--- src/rtl/uart_tx_serializer.sv ---
// uart_tx_serializer
// Transmit side of the UART. Takes one byte from a valid/ready producer and
// shifts it out on txd as start bit, 8 data bits LSB first, an optional
// parity bit and STOP_BITS stop bits. The bit rate comes from div_clk, which
// is the baud divider output sampled on CLK; it is never used as a clock.
//
// Optional feature: define UART_TX_PARITY_EN to insert a parity bit after
// data bit 7 (even parity for PARITY_ODD = 0, odd for PARITY_ODD = 1).
// Without the macro the parity state, parity logic and register are absent.
module uart_tx_serializer #(
    parameter int STOP_BITS  = 1,
    parameter int PARITY_ODD = 0
) (
    input  logic       CLK,
    input  logic       HRESET,
    input  logic       div_clk,
    input  logic [7:0] tx_data,
    input  logic       tx_valid,
    output logic       tx_ready,
    output logic       tx_busy,
    output logic       txd
);

    // An out-of-range configuration degrades to a plain single-stop frame
    // rather than producing an undefined stop count.
    localparam bit CFG_OK = ((STOP_BITS == 1) || (STOP_BITS == 2)) &&
                            ((PARITY_ODD == 0) || (PARITY_ODD == 1));

    // Value of the stop counter on the tick that ends the last stop bit.
    localparam logic STOP_LAST = (CFG_OK && (STOP_BITS == 2)) ? 1'b1 : 1'b0;

`ifdef UART_TX_PARITY_EN
    localparam logic ODD_SENSE = (PARITY_ODD != 0) ? 1'b1 : 1'b0;
`endif

    // ARM waits for the first usable tick after acceptance; every other
    // state names the bit currently being driven on the line.
    typedef enum logic [2:0] {
        IDLE   = 3'd0,
        ARM    = 3'd1,
        START  = 3'd2,
        DATA   = 3'd3,
        STOP   = 3'd4
`ifdef UART_TX_PARITY_EN
        ,
        PARITY = 3'd5
`endif
    } state_t;

    state_t     state;
    state_t     state_n;
    logic [7:0] shift_reg;
    logic [7:0] shift_n;
    logic [2:0] bit_cnt;
    logic [2:0] bit_cnt_n;
    logic       stop_cnt;
    logic       stop_cnt_n;
    logic       div_clk_q;
    logic       tick;
    logic       txd_n;
    logic       tx_ready_n;
    logic       tx_busy_n;
`ifdef UART_TX_PARITY_EN
    logic       parity_bit;
    logic       parity_n;
`endif

    // One CLK-wide pulse per rising edge of the divided clock marks each bit
    // boundary; div_clk is already in the CLK domain so no synchronizer.
    assign tick = div_clk & ~div_clk_q;

    // State, datapath and registered outputs; reset returns the line to idle
    // at once and abandons any frame in flight.
    always_ff @(posedge CLK or negedge HRESET) begin
        if (!HRESET) begin
            state      <= IDLE;
            shift_reg  <= 8'h00;
            bit_cnt    <= 3'd0;
            stop_cnt   <= 1'b0;
            div_clk_q  <= 1'b0;
            txd        <= 1'b1;
            tx_ready   <= 1'b1;
            tx_busy    <= 1'b0;
`ifdef UART_TX_PARITY_EN
            parity_bit <= 1'b0;
`endif
        end else begin
            state      <= state_n;
            shift_reg  <= shift_n;
            bit_cnt    <= bit_cnt_n;
            stop_cnt   <= stop_cnt_n;
            div_clk_q  <= div_clk;
            txd        <= txd_n;
            tx_ready   <= tx_ready_n;
            tx_busy    <= tx_busy_n;
`ifdef UART_TX_PARITY_EN
            parity_bit <= parity_n;
`endif
        end
    end

    // Next-state and next-output logic; everything holds unless a tick
    // arrives, so a stalled div_clk freezes the frame in place.
    always_comb begin
        state_n    = state;
        shift_n    = shift_reg;
        bit_cnt_n  = bit_cnt;
        stop_cnt_n = stop_cnt;
        txd_n      = txd;
        tx_ready_n = tx_ready;
        tx_busy_n  = tx_busy;
`ifdef UART_TX_PARITY_EN
        parity_n   = parity_bit;
`endif

        case (state)
            IDLE: begin
                if (tx_valid && tx_ready) begin
                    shift_n    = tx_data;
                    tx_ready_n = 1'b0;
                    tx_busy_n  = 1'b1;
                    state_n    = ARM;
`ifdef UART_TX_PARITY_EN
                    parity_n   = (^tx_data) ^ ODD_SENSE;
`endif
                end
            end

            ARM: begin
                if (tick) begin
                    txd_n   = 1'b0;
                    state_n = START;
                end
            end

            START: begin
                if (tick) begin
                    txd_n     = shift_reg[0];
                    shift_n   = {1'b0, shift_reg[7:1]};
                    bit_cnt_n = 3'd0;
                    state_n   = DATA;
                end
            end

            DATA: begin
                if (tick) begin
                    if (bit_cnt == 3'd7) begin
`ifdef UART_TX_PARITY_EN
                        txd_n      = parity_bit;
                        state_n    = PARITY;
`else
                        txd_n      = 1'b1;
                        stop_cnt_n = 1'b0;
                        state_n    = STOP;
`endif
                    end else begin
                        txd_n     = shift_reg[0];
                        shift_n   = {1'b0, shift_reg[7:1]};
                        bit_cnt_n = bit_cnt + 3'd1;
                    end
                end
            end

`ifdef UART_TX_PARITY_EN
            PARITY: begin
                if (tick) begin
                    txd_n      = 1'b1;
                    stop_cnt_n = 1'b0;
                    state_n    = STOP;
                end
            end
`endif

            STOP: begin
                if (tick) begin
                    if (stop_cnt == STOP_LAST) begin
                        tx_ready_n = 1'b1;
                        tx_busy_n  = 1'b0;
                        state_n    = IDLE;
                    end else begin
                        stop_cnt_n = 1'b1;
                    end
                end
            end

            default: begin
                txd_n      = 1'b1;
                tx_ready_n = 1'b1;
                tx_busy_n  = 1'b0;
                state_n    = IDLE;
            end
        endcase
    end

endmodule

--- config.mk ---
export PLATFORM = asap7
export DESIGN_NAME = uart_tx_serializer
export DESIGN_NICKNAME = d
export VERILOG_FILES = /design/src/rtl/uart_tx_serializer.sv
export SDC_FILE = /design/constraint.sdc
export NUM_CORES = 1
export LEC_CHECK = 0
export ABC_AREA = 0
export ABC_CLOCK_PERIOD_IN_PS = 323
export BUFFER_PORTS_ARGS = -buffer_cell BUFx2_ASAP7_75t_R
export CAP_MARGIN = 20
export CORE_MARGIN = 2
export CORE_UTILIZATION = 40
export CORNER = TC
export CTS_CLUSTER_DIAMETER = 25
export DETAILED_ROUTE_END_ITERATION = 8
export PLACE_DENSITY = 0.65
export SETUP_SLACK_MARGIN = 50.0
export SYNTH_ARGS = -nofsm -noshare
export SYNTH_HDL_FRONTEND = slang
export SYNTH_SLANG_ARGS = --single-unit
--- constraint.sdc ---
# times in ps, capacitances in fF
create_clock -name CLK -period 323 [get_ports CLK]
set_input_delay 64.6 -clock CLK [delete_from_list [all_inputs] [get_ports CLK]]
set_output_delay 64.6 -clock CLK [all_outputs]
set_load 0.5 [all_outputs]
==> out/metrics.cfg, run 1 <==
[pwr]
swShare_pct = 39.9
comb_power_share_pct = 48.7
power_leakage_nw = 12.4
p_per_area_nw_per_um2 = 18000
p_sw_mw = 0.135
pwr-share-clk_pct = 12.2
pwr-share-seq_pct = 39.1
internal-power_mw = 0.204
irDropWorstVdd_mv = 4.18

[synthesis]
yosys_warnings = 1
syn_avg_cell_area_sq_um = 0.156
ys_seq_area_share_pct = 44.7
synth_cell_type_count = 24
netlist_instances = 98
ys_ff_latch = 18
syn-cell-area_sq_um = 15.3

[status]
outcome = complete, no violations

[clock_tree]
h-tree-depth = 1
cts.sinks = 18
clk_pin_slew_ps = 33
clkLatencyLatePin_ps = 46
cts_max_path_buffers = 2
cts_root_buffer = BUFx2
numCtsBuffers = 3
tritoncts = built

[sta]
rsz0062_at_grt = false
tightest_slew_ps = 86.3
max_freq_mhz = 3900
final.period_utilization_pct = 79.4
setup_viol = 0
hold_viol = 0
clock_skew_ps = 3.83
slew_headroom_pct = 73.0
finalCriticalPeriod_ps = 257
setup_ws_ps = 66.4
setup_tns_ps = 0
report.final.slew_viol_count = 0

[route]
wl_per_cell_microns = 1.66
vias_per_cell = 6.21
remaining_drc_errors = 0
route.vias.total = 1111
first_pass_iters = 2
ant_nets = 0
wl_microns = 298
drt-initial-drc-count = 26

[worst_setup_path]
arrival_ps = 283
startpoint_type = register
cp.required_ps = 350
crit_fanout = 8
path_class = reg2reg
ff2ff_path_depth = 4
cp-end-kind = register

[flow_run]
cap_violations = 0

[finish]
nFillCells = 209
fin_nets = 148
largest_register_ffs = 8
n_antenna_cell = 0
stdcell_count = 179
syn_to_final_growth_pct = 23.7
drive_above_1_share_pct = 34.1

[floorplanning]
fp-row-count = 22
die_x_microns = 10.2
core_sq_um = 36.2
ios = 15
die_area_sq_um = 104
die_h_microns = 10.2
start_util_pct = 42.1

[placed_design]
io_buffers = 14
hpwlAfterDp_microns = 223
placed_cells = 171
place_ws_ps = 41.3
gp_congestion = 0.497

[grt]
grt_max_degree = 19
grt_pass1_vias = 1003
gr-total-overflow = 0
grt_pass1_wl_microns = 490
grt_util_all_layers_pct = 3.70

[min_path]
holdPathStages = 1
hp-class = in2reg

## cell usage after synthesis
| master | number | area share [%] |
|---|---|---|
| DFFASRHQNx1 | 18 | 45 |
| AOI22x1 | 9 | 8.6 |
| INVx1 | 8 | 2.3 |
| NAND2x1 | 8 | 4.6 |
| OA211x2 | 8 | 6.1 |
| OAI21x1 | 7 | 5.4 |
| AO21x1 | 6 | 3.4 |
| AND2x2 | 4 | 2.3 |
| AND3x1 | 4 | 2.3 |
| OR3x1 | 4 | 2.3 |
| BUFx2 | 3 | 1.4 |
| OR4x1 | 3 | 2.0 |
| AO32x1 | 2 | 1.5 |
| BUFx6f | 2 | 1.9 |
| INVx3 | 2 | 0.96 |
| OA31x2 | 2 | 2.9 |
| AND5x1 | 1 | 0.76 |
| AND5x2 | 1 | 1.9 |
| AO21x2 | 1 | 0.67 |
| NOR2x2 | 1 | 0.96 |
| NOR3x1 | 1 | 1.1 |
| OA21x2 | 1 | 0.67 |
| OAI22x1 | 1 | 0.96 |
| TIEHIx1 | 1 | 0.29 |
## stage by stage
stage	total power, mW	hold slack [ps]	cell area (sq um)	utilization [%]
after floorplan	0.274	37.9	16.0	-
after global placement	0.290	56.6	18.1	49.8
after detailed placement	0.292	56.9	18.1	49.8
after CTS	0.339	15.6	18.7	51.6
after global routing	0.352	14.0	18.9	52.1
final	0.339	16.3	18.9	52.1
## cell type report
type	count	area [sq um]	area share, %
multi-input cells	64	7.39	39.2
clock buffers	4	0.394	2.09
flip-flops and latches	18	6.82	36.2
tie cells	18	0.787	4.17
well taps	44	1.28	6.80
inverters	10	0.496	2.63
repair buffers	21	1.69	8.96
## critical path: stages (launching register included)
cell and delay [ps]:
DFFASRHQNx1 81, NOR2x2 24, AND5x2 39, OR4x2 68
AOI22x1 23
## power by group through the flow
stage,registers (mW),logic (mW),clock network [mW]
5_1_grt,0.135,0.174,0.0440
3_5_place_dp,0.140,0.152,0
4_1_cts,0.133,0.163,0.0422
6_report,0.133,0.165,0.0412
2_1_floorplan,0.131,0.143,0
3_3_place_gp,0.139,0.151,0
## path summary, 6_finish.rpt
path                                    from      endpoint  slack, ps
worst max-delay path              bit_cnt[0]  shift_reg[2]         66
worst min-delay path                 div_clk     div_clk_q         16
worst min register to register  shift_reg[3]  shift_reg[3]         56
min in group asynchronous             HRESET  shift_reg[3]         21
max in group asynchronous             HRESET      tx_ready        252
worst max register to register    bit_cnt[0]  shift_reg[2]         66
## cells by family (layout without fill, tap and decap cells)
group,after synthesis,count (layout),share of synthesized area (%)
other cells,1,18,0.287
simple gates,27,27,18.2
flops,18,18,44.7
compound gates,37,37,30.2
buf+inv,15,35,6.60
## layer usage
layer  wire length [microns]  GRT usage (%)
M7                         0              0
M6                         0              0
M5                        19           1.81
M4                        32           1.64
M3                       133           6.53
M2                       112           8.28
## cells in the final DEF, fill, tap and decap left out, drive strengths merged
master	n
AND2	4
AND3	4
AND5	2
AO21	7
AO32	2
AOI22	9
BUF	25
DFFASRHQN	18
INV	10
NAND2	8
NOR2	1
NOR3	1
OA21	1
OA211	8
OA31	2
OAI21	7
OAI22	1
OR3	4
OR4	3
TIEHI	18
## timing repair
| item | in CTS | in global routing |
|---|---|---|
| endpoints found under the setup margin | 8 | 7 |
| setup buffers | 3 | 1 |
| hold buffers | 0 | 0 |
| resized for setup | 0 | 1 |
| hold endpoints to repair | 0 | 0 |
Power figures use the tool's default switching activity.
==> run 2: changes to the inputs <==
--- a/config.mk
+++ b/config.mk
@@ -6,7 +6,7 @@
 export NUM_CORES = 1
 export LEC_CHECK = 0
 export ABC_AREA = 0
-export ABC_CLOCK_PERIOD_IN_PS = 323
+export ABC_CLOCK_PERIOD_IN_PS = 210
 export BUFFER_PORTS_ARGS = -buffer_cell BUFx2_ASAP7_75t_R
 export CAP_MARGIN = 20
 export CORE_MARGIN = 2
@@ -14,7 +14,7 @@
 export CORNER = TC
 export CTS_CLUSTER_DIAMETER = 25
 export DETAILED_ROUTE_END_ITERATION = 8
-export PLACE_DENSITY = 0.65
+export PLACE_DENSITY = 0.68
 export SETUP_SLACK_MARGIN = 50.0
 export SYNTH_ARGS = -nofsm -noshare
 export SYNTH_HDL_FRONTEND = slang
==> constraint.sdc (replaced) <==
# times in ps, capacitances in fF
create_clock -name CLK -period 210 [get_ports CLK]
set_input_delay 42 -clock CLK [delete_from_list [all_inputs] [get_ports CLK]]
set_output_delay 42 -clock CLK [all_outputs]
set_load 0.5 [all_outputs]
==> run 2 against run 1 <==
Net effect: the run now ends with setup timing unresolved; setup slack worse by 89 ps; fmax rose by 10%; largest cell class unchanged; critical path type unchanged; final area is 16% higher; sequential power grew 49%; wire length is 7.4% higher; total power grew 84%; first-iteration DRC count down 23%; sequential cell count is the same; via count rose by 7.1%; cell count rose by 15%.
==> out/metrics.cfg, run 2 (synthesis gave the netlist of run 1 again) <==
[status]
outcome = complete, but fails checks
violations = setup timing

[worst_setup_path]
worstSetupStartpoint = state[1]
cp.required_ps = 236
crit_fanout = 7
reg2reg_setup_slack_ps = -22
cp-end-kind = register
r2r_end = shift_reg[0]
cpMaxStageDelayCell = DFFASRHQNx1
path_class = reg2reg
slowest_delay_ps = 83
arrival_ps = 259
r2r-start = state[1]
setup.worst_path.end = shift_reg[0]
ff2ff_path_depth = 4
crit_path_cell_trace = BUFx3, OR3x1, OA211x2, AOI22x1
startpoint_type = register

[sta]
setup_ws_ps = -22.5
report.final.slew_viol_count = 0
setup_viol = 15
final.period_utilization_pct = 111
rsz0062_at_grt = true
slew_headroom_pct = 73.1
clock_skew_ps = 3.97
finalCriticalPeriod_ps = 232
hold_viol = 0
setup_tns_ps = -193
max_freq_mhz = 4300
tightest_slew_ps = 86.2

[finish]
largest_register_ffs = 8
drive_above_1_share_pct = 46.6
nFillCells = 191
fin_util_pct = 60.4
syn_to_final_growth_pct = 43.5
n_antenna_cell = 0
final_common_cell = BUFx3
fin_nets = 174
stdcell_count = 205
final_cell_mix = BUFx3 (27), DFFASRHQNx1 (18), TIEHIx1 (18)

[min_path]
hp-class = in2async

[floorplanning]
die_h_microns = 10.2
core_sq_um = 36.2
die_area_sq_um = 104
ios = 15
start_util_pct = 42.1
die_x_microns = 10.2
fp-row-count = 22

[route]
ant_nets = 0
first_pass_iters = 2
drt-initial-drc-count = 20
wl_per_cell_microns = 1.56
wl_microns = 320
vias_per_cell = 5.80
remaining_drc_errors = 0
route.vias.total = 1190

[placed_design]
placed_cells = 193
gp_congestion = 0.503
io_buffers = 14
hpwlAfterDp_microns = 248

[grt]
grt_max_degree = 19
grt_util_all_layers_pct = 3.96
grt_pass1_vias = 1117
gr-total-overflow = 0
grt_pass1_wl_microns = 521

[pwr]
pwr-share-clk_pct = 10.0
irDropWorstVdd_mv = 7.38
p_sw_mw = 0.228
internal-power_mw = 0.395
power_leakage_nw = 17.1
comb_power_share_pct = 58.2
swShare_pct = 36.7
pwr-share-seq_pct = 31.8
p_per_area_nw_per_um2 = 28500

[clock_tree]
numCtsBuffers = 3
cts.sinks = 18
tritoncts = built
cts_root_buffer = BUFx2
clkLatencyLatePin_ps = 45
cts_max_path_buffers = 2
h-tree-depth = 1
clk_pin_slew_ps = 32

[flow_run]
cap_violations = 0

==> run 2: cell count changes in the layout (fill, tap and decap cells not counted), sizes merged <==
cell,change
BUF,+26
==> run 2: timing repair <==
action / in CTS / in global routing
hold endpoints to repair: 1 / 0
pin swaps: 6 / 4
setup endpoints to repair: 20 / 20
hold buffers: 1 / 0
cloned: 0 / 0
gates resized for setup: 13 / 1
setup buffers: 3 / 4
==> run 2: critical path, delay by kind of cell (launching register included) <==
kind / cells / cell delay (ps)
buffers and inverters: 1 / 32
DFF: 1 / 83
and+or+nand+nor: 1 / 38
AOI/OAI and AO/OA: 2 / 59
==> run 2: how the worst min path moves through the flow <==
stage             from      endpoint  slack [ps]  cells after the start
4_1_cts         HRESET  shift_reg[1]           1                      1
3_3_place_gp   div_clk     div_clk_q          50                      1
3_5_place_dp   div_clk     div_clk_q          50                      1
6_report        HRESET  shift_reg[1]           2                      1
5_1_grt         HRESET  shift_reg[3]         0.5                      1
2_1_floorplan   HRESET      tx_ready          15                      0
==> run 2: power groups by stage <==
stage,clock network [mW],logic (mW),registers (mW)
after floorplan,0,0.222,0.201
after global placement,0,0.312,0.201
after detailed placement,0,0.316,0.202
after CTS,0.0632,0.344,0.199
after global routing,0.0664,0.379,0.201
final,0.0625,0.362,0.198
==> run 2: final cells by class <==
type	count	area (sq um)	share of cell area, %
clock buffers	4	0.394	1.80
multi-input cells	64	7.67	35.0
well taps	44	1.28	5.86
inverters	10	0.525	2.40
tie cells	18	0.787	3.60
repair buffers	47	4.40	20.1
flip-flops and latches	18	6.82	31.2
==> run 2: metal layers <==
layer	vias up	track usage (%)	part of all wire (%)	routed length [microns]
M7	-	0	0	0
M6	0	0	0	0
M5	0	1.24	2.2	7
M4	10	1.40	6.3	20
M3	43	8.06	51	164
M2	670	8.52	40	128
M1	467	-	-	-
==> run 2: metrics by stage <==
stage	instance area [sq um]	power (mW)	hold slack [ps]	setup WS, ps
after floorplan	16.1	0.423	15.3	-23.2
after global placement	20.2	0.514	50.1	-16.9
after detailed placement	20.2	0.518	50.1	-19.8
after CTS	21.5	0.606	1.02	-21.3
after global routing	21.9	0.646	0.504	-26.7
final	21.9	0.623	1.59	-22.5
==> run 3: changes to the inputs <==
--- a/config.mk
+++ b/config.mk
@@ -14,7 +14,7 @@
 export CORNER = TC
 export CTS_CLUSTER_DIAMETER = 25
 export DETAILED_ROUTE_END_ITERATION = 8
-export PLACE_DENSITY = 0.68
+export PLACE_DENSITY = 0.74
 export SETUP_SLACK_MARGIN = 50.0
 export SYNTH_ARGS = -nofsm -noshare
 export SYNTH_HDL_FRONTEND = slang
==> run 3 against run 2 <==
Net effect: the run still ends with setup timing unresolved; non-clock buffer count grew 3; sequential cell count is the same; clock skew fell by 0.39 ps; core utilization up 1.0 points; die area unchanged; total power rose by 0.53%; largest cell class unchanged.
==> out/metrics.cfg, run 3 (synthesis gave the netlist of run 1 again) <==
[clock_tree]
cts.sinks = 18
h-tree-depth = 1
tritoncts = built
cts_max_path_buffers = 2
clkLatencyLatePin_ps = 46
numCtsBuffers = 3
clk_pin_slew_ps = 32
cts_root_buffer = BUFx2

[flow_run]
cap_violations = 0

[sta]
max_freq_mhz = 4280
final.period_utilization_pct = 111
slew_headroom_pct = 74.0
rsz0062_at_grt = true
clock_skew_ps = 3.58
tightest_slew_ps = 83.2
setup_viol = 13
setup_ws_ps = -23.9
report.final.slew_viol_count = 0
finalCriticalPeriod_ps = 234
hold_viol = 0
setup_tns_ps = -223

[finish]
fin_nets = 177
final_common_cell = BUFx3
syn_to_final_growth_pct = 46.0
postLayoutCellArea_sq_um = 22.3
drive_above_1_share_pct = 48.2
n_antenna_cell = 0
nFillCells = 180
stdcell_count = 208
largest_register_ffs = 8
final_cell_mix = BUFx3 (27), DFFASRHQNx1 (18), TIEHIx1 (18)

[grt]
grt_util_all_layers_pct = 4.29
grt_max_degree = 19
grt_pass1_vias = 1186
gr-total-overflow = 0
grt_pass1_wl_microns = 567

[route]
wl_microns = 351
wl_per_cell_microns = 1.69
remaining_drc_errors = 0
vias_per_cell = 6.05
first_pass_iters = 4
route.vias.total = 1258
drt-initial-drc-count = 41
ant_nets = 0

[worst_setup_path]
path_class = reg2reg
cpMaxStageDelayCell = DFFASRHQNx1
crit_path_cell_trace = INVx3, BUFx3, AND3x1, OR4x1, BUFx6f, AOI22x1
cp.required_ps = 237
slowest_delay_ps = 79
crit_fanout = 8
reg2reg_setup_slack_ps = -24
arrival_ps = 261
startpoint_type = register
cp-end-kind = register

[status]
outcome = complete, but fails checks
violations = setup timing

[floorplanning]
die_x_microns = 10.2
die_h_microns = 10.2
die_area_sq_um = 104
ios = 15
start_util_pct = 42.1
fp-row-count = 22
core_sq_um = 36.2

[pwr]
p_per_area_nw_per_um2 = 28100
power_leakage_nw = 18.1
p_total_mw = 0.626
irDropWorstVdd_mv = 7.58

[placed_design]
placed_cells = 192
hpwlAfterDp_microns = 254
gp_congestion = 0.500
place_area_sq_um = 20.2
io_buffers = 14

[min_path]
hp-class = in2reg

[run 3: changes by cell type in the layout (fill, tap and decap cells not counted)]
cell | previous run | this run
BUFx6f | 8 | 10
BUFx2 | 15 | 16
OR3x1 | 4 | 3
OR3x2 | 0 | 1
[run 3: repair_timing]
item / CTS / global route
hold endpoints to repair: 1 / 9
setup buffers: 7 / 3
resized for setup: 15 / 2
pin swaps: 9 / 11
setup endpoints to repair: 20 / 20
hold buffers: 1 / 1
[run 3: metrics by stage]
stage | util (%) | worst slack (ps) | hold slack, ps
6_report | 61.4 | -23.9 | 11.9
2_1_floorplan | - | -23.2 | 15.3
3_3_place_gp | 55.7 | -19.0 | 49.8
3_5_place_dp | 55.7 | -17.6 | 50.3
4_1_cts | 60.3 | -19.7 | 0.431
5_1_grt | 61.4 | -24.4 | 7.44
[run 3: cell type report]
cell class	count	area [sq um]	share of cell area [%]
flip-flops and latches	18	6.82	30.6
clock buffers	4	0.394	1.77
well taps	44	1.28	5.76
tie cells	18	0.787	3.54
inverters	10	0.525	2.36
repair buffers	50	4.77	21.4
multi-input cells	64	7.68	34.5
[run 3: layer usage]
metal / routed length (microns) / share of wire (%) / up-vias / global-route usage [%]
M7: 0 / 0 / - / 0
M6: 0 / 0 / 0 / 0
M5: 8 / 2.3 / 0 / 1.15
M4: 41 / 12 / 8 / 1.88
M3: 180 / 51 / 75 / 8.67
M2: 121 / 34 / 702 / 9.12
M1: - / - / 473 / -
[run 3: worst max-delay path, delay by kind of cell, from the launching register on]
| kind | cells | cell delay (ps) |
|---|---|---|
| AO/OA/AOI/OAI | 1 | 16 |
| buffers and inverters | 3 | 62 |
| flip-flops | 1 | 79 |
| AND/OR/NAND/NOR | 2 | 56 |
[run 3: worst paths after layout]
path | from | endpoint | depth (start not counted)
max in group asynchronous | HRESET | tx_ready | 2
hold / removal | div_clk | div_clk_q | 2
min in group asynchronous | HRESET | shift_reg[0] | 2
setup / recovery | state[1] | shift_reg[3] | 6
hold reg to reg | shift_reg[2] | shift_reg[2] | 1
setup reg to reg | state[1] | shift_reg[3] | 6
[run 3: power by group]
group	switching (mW)	internal, mW	total [mW]
logic	0.165	0.200	0.365
registers	0.0364	0.162	0.198
clock network	0.0323	0.0307	0.0630
total	0.234	0.392	0.626
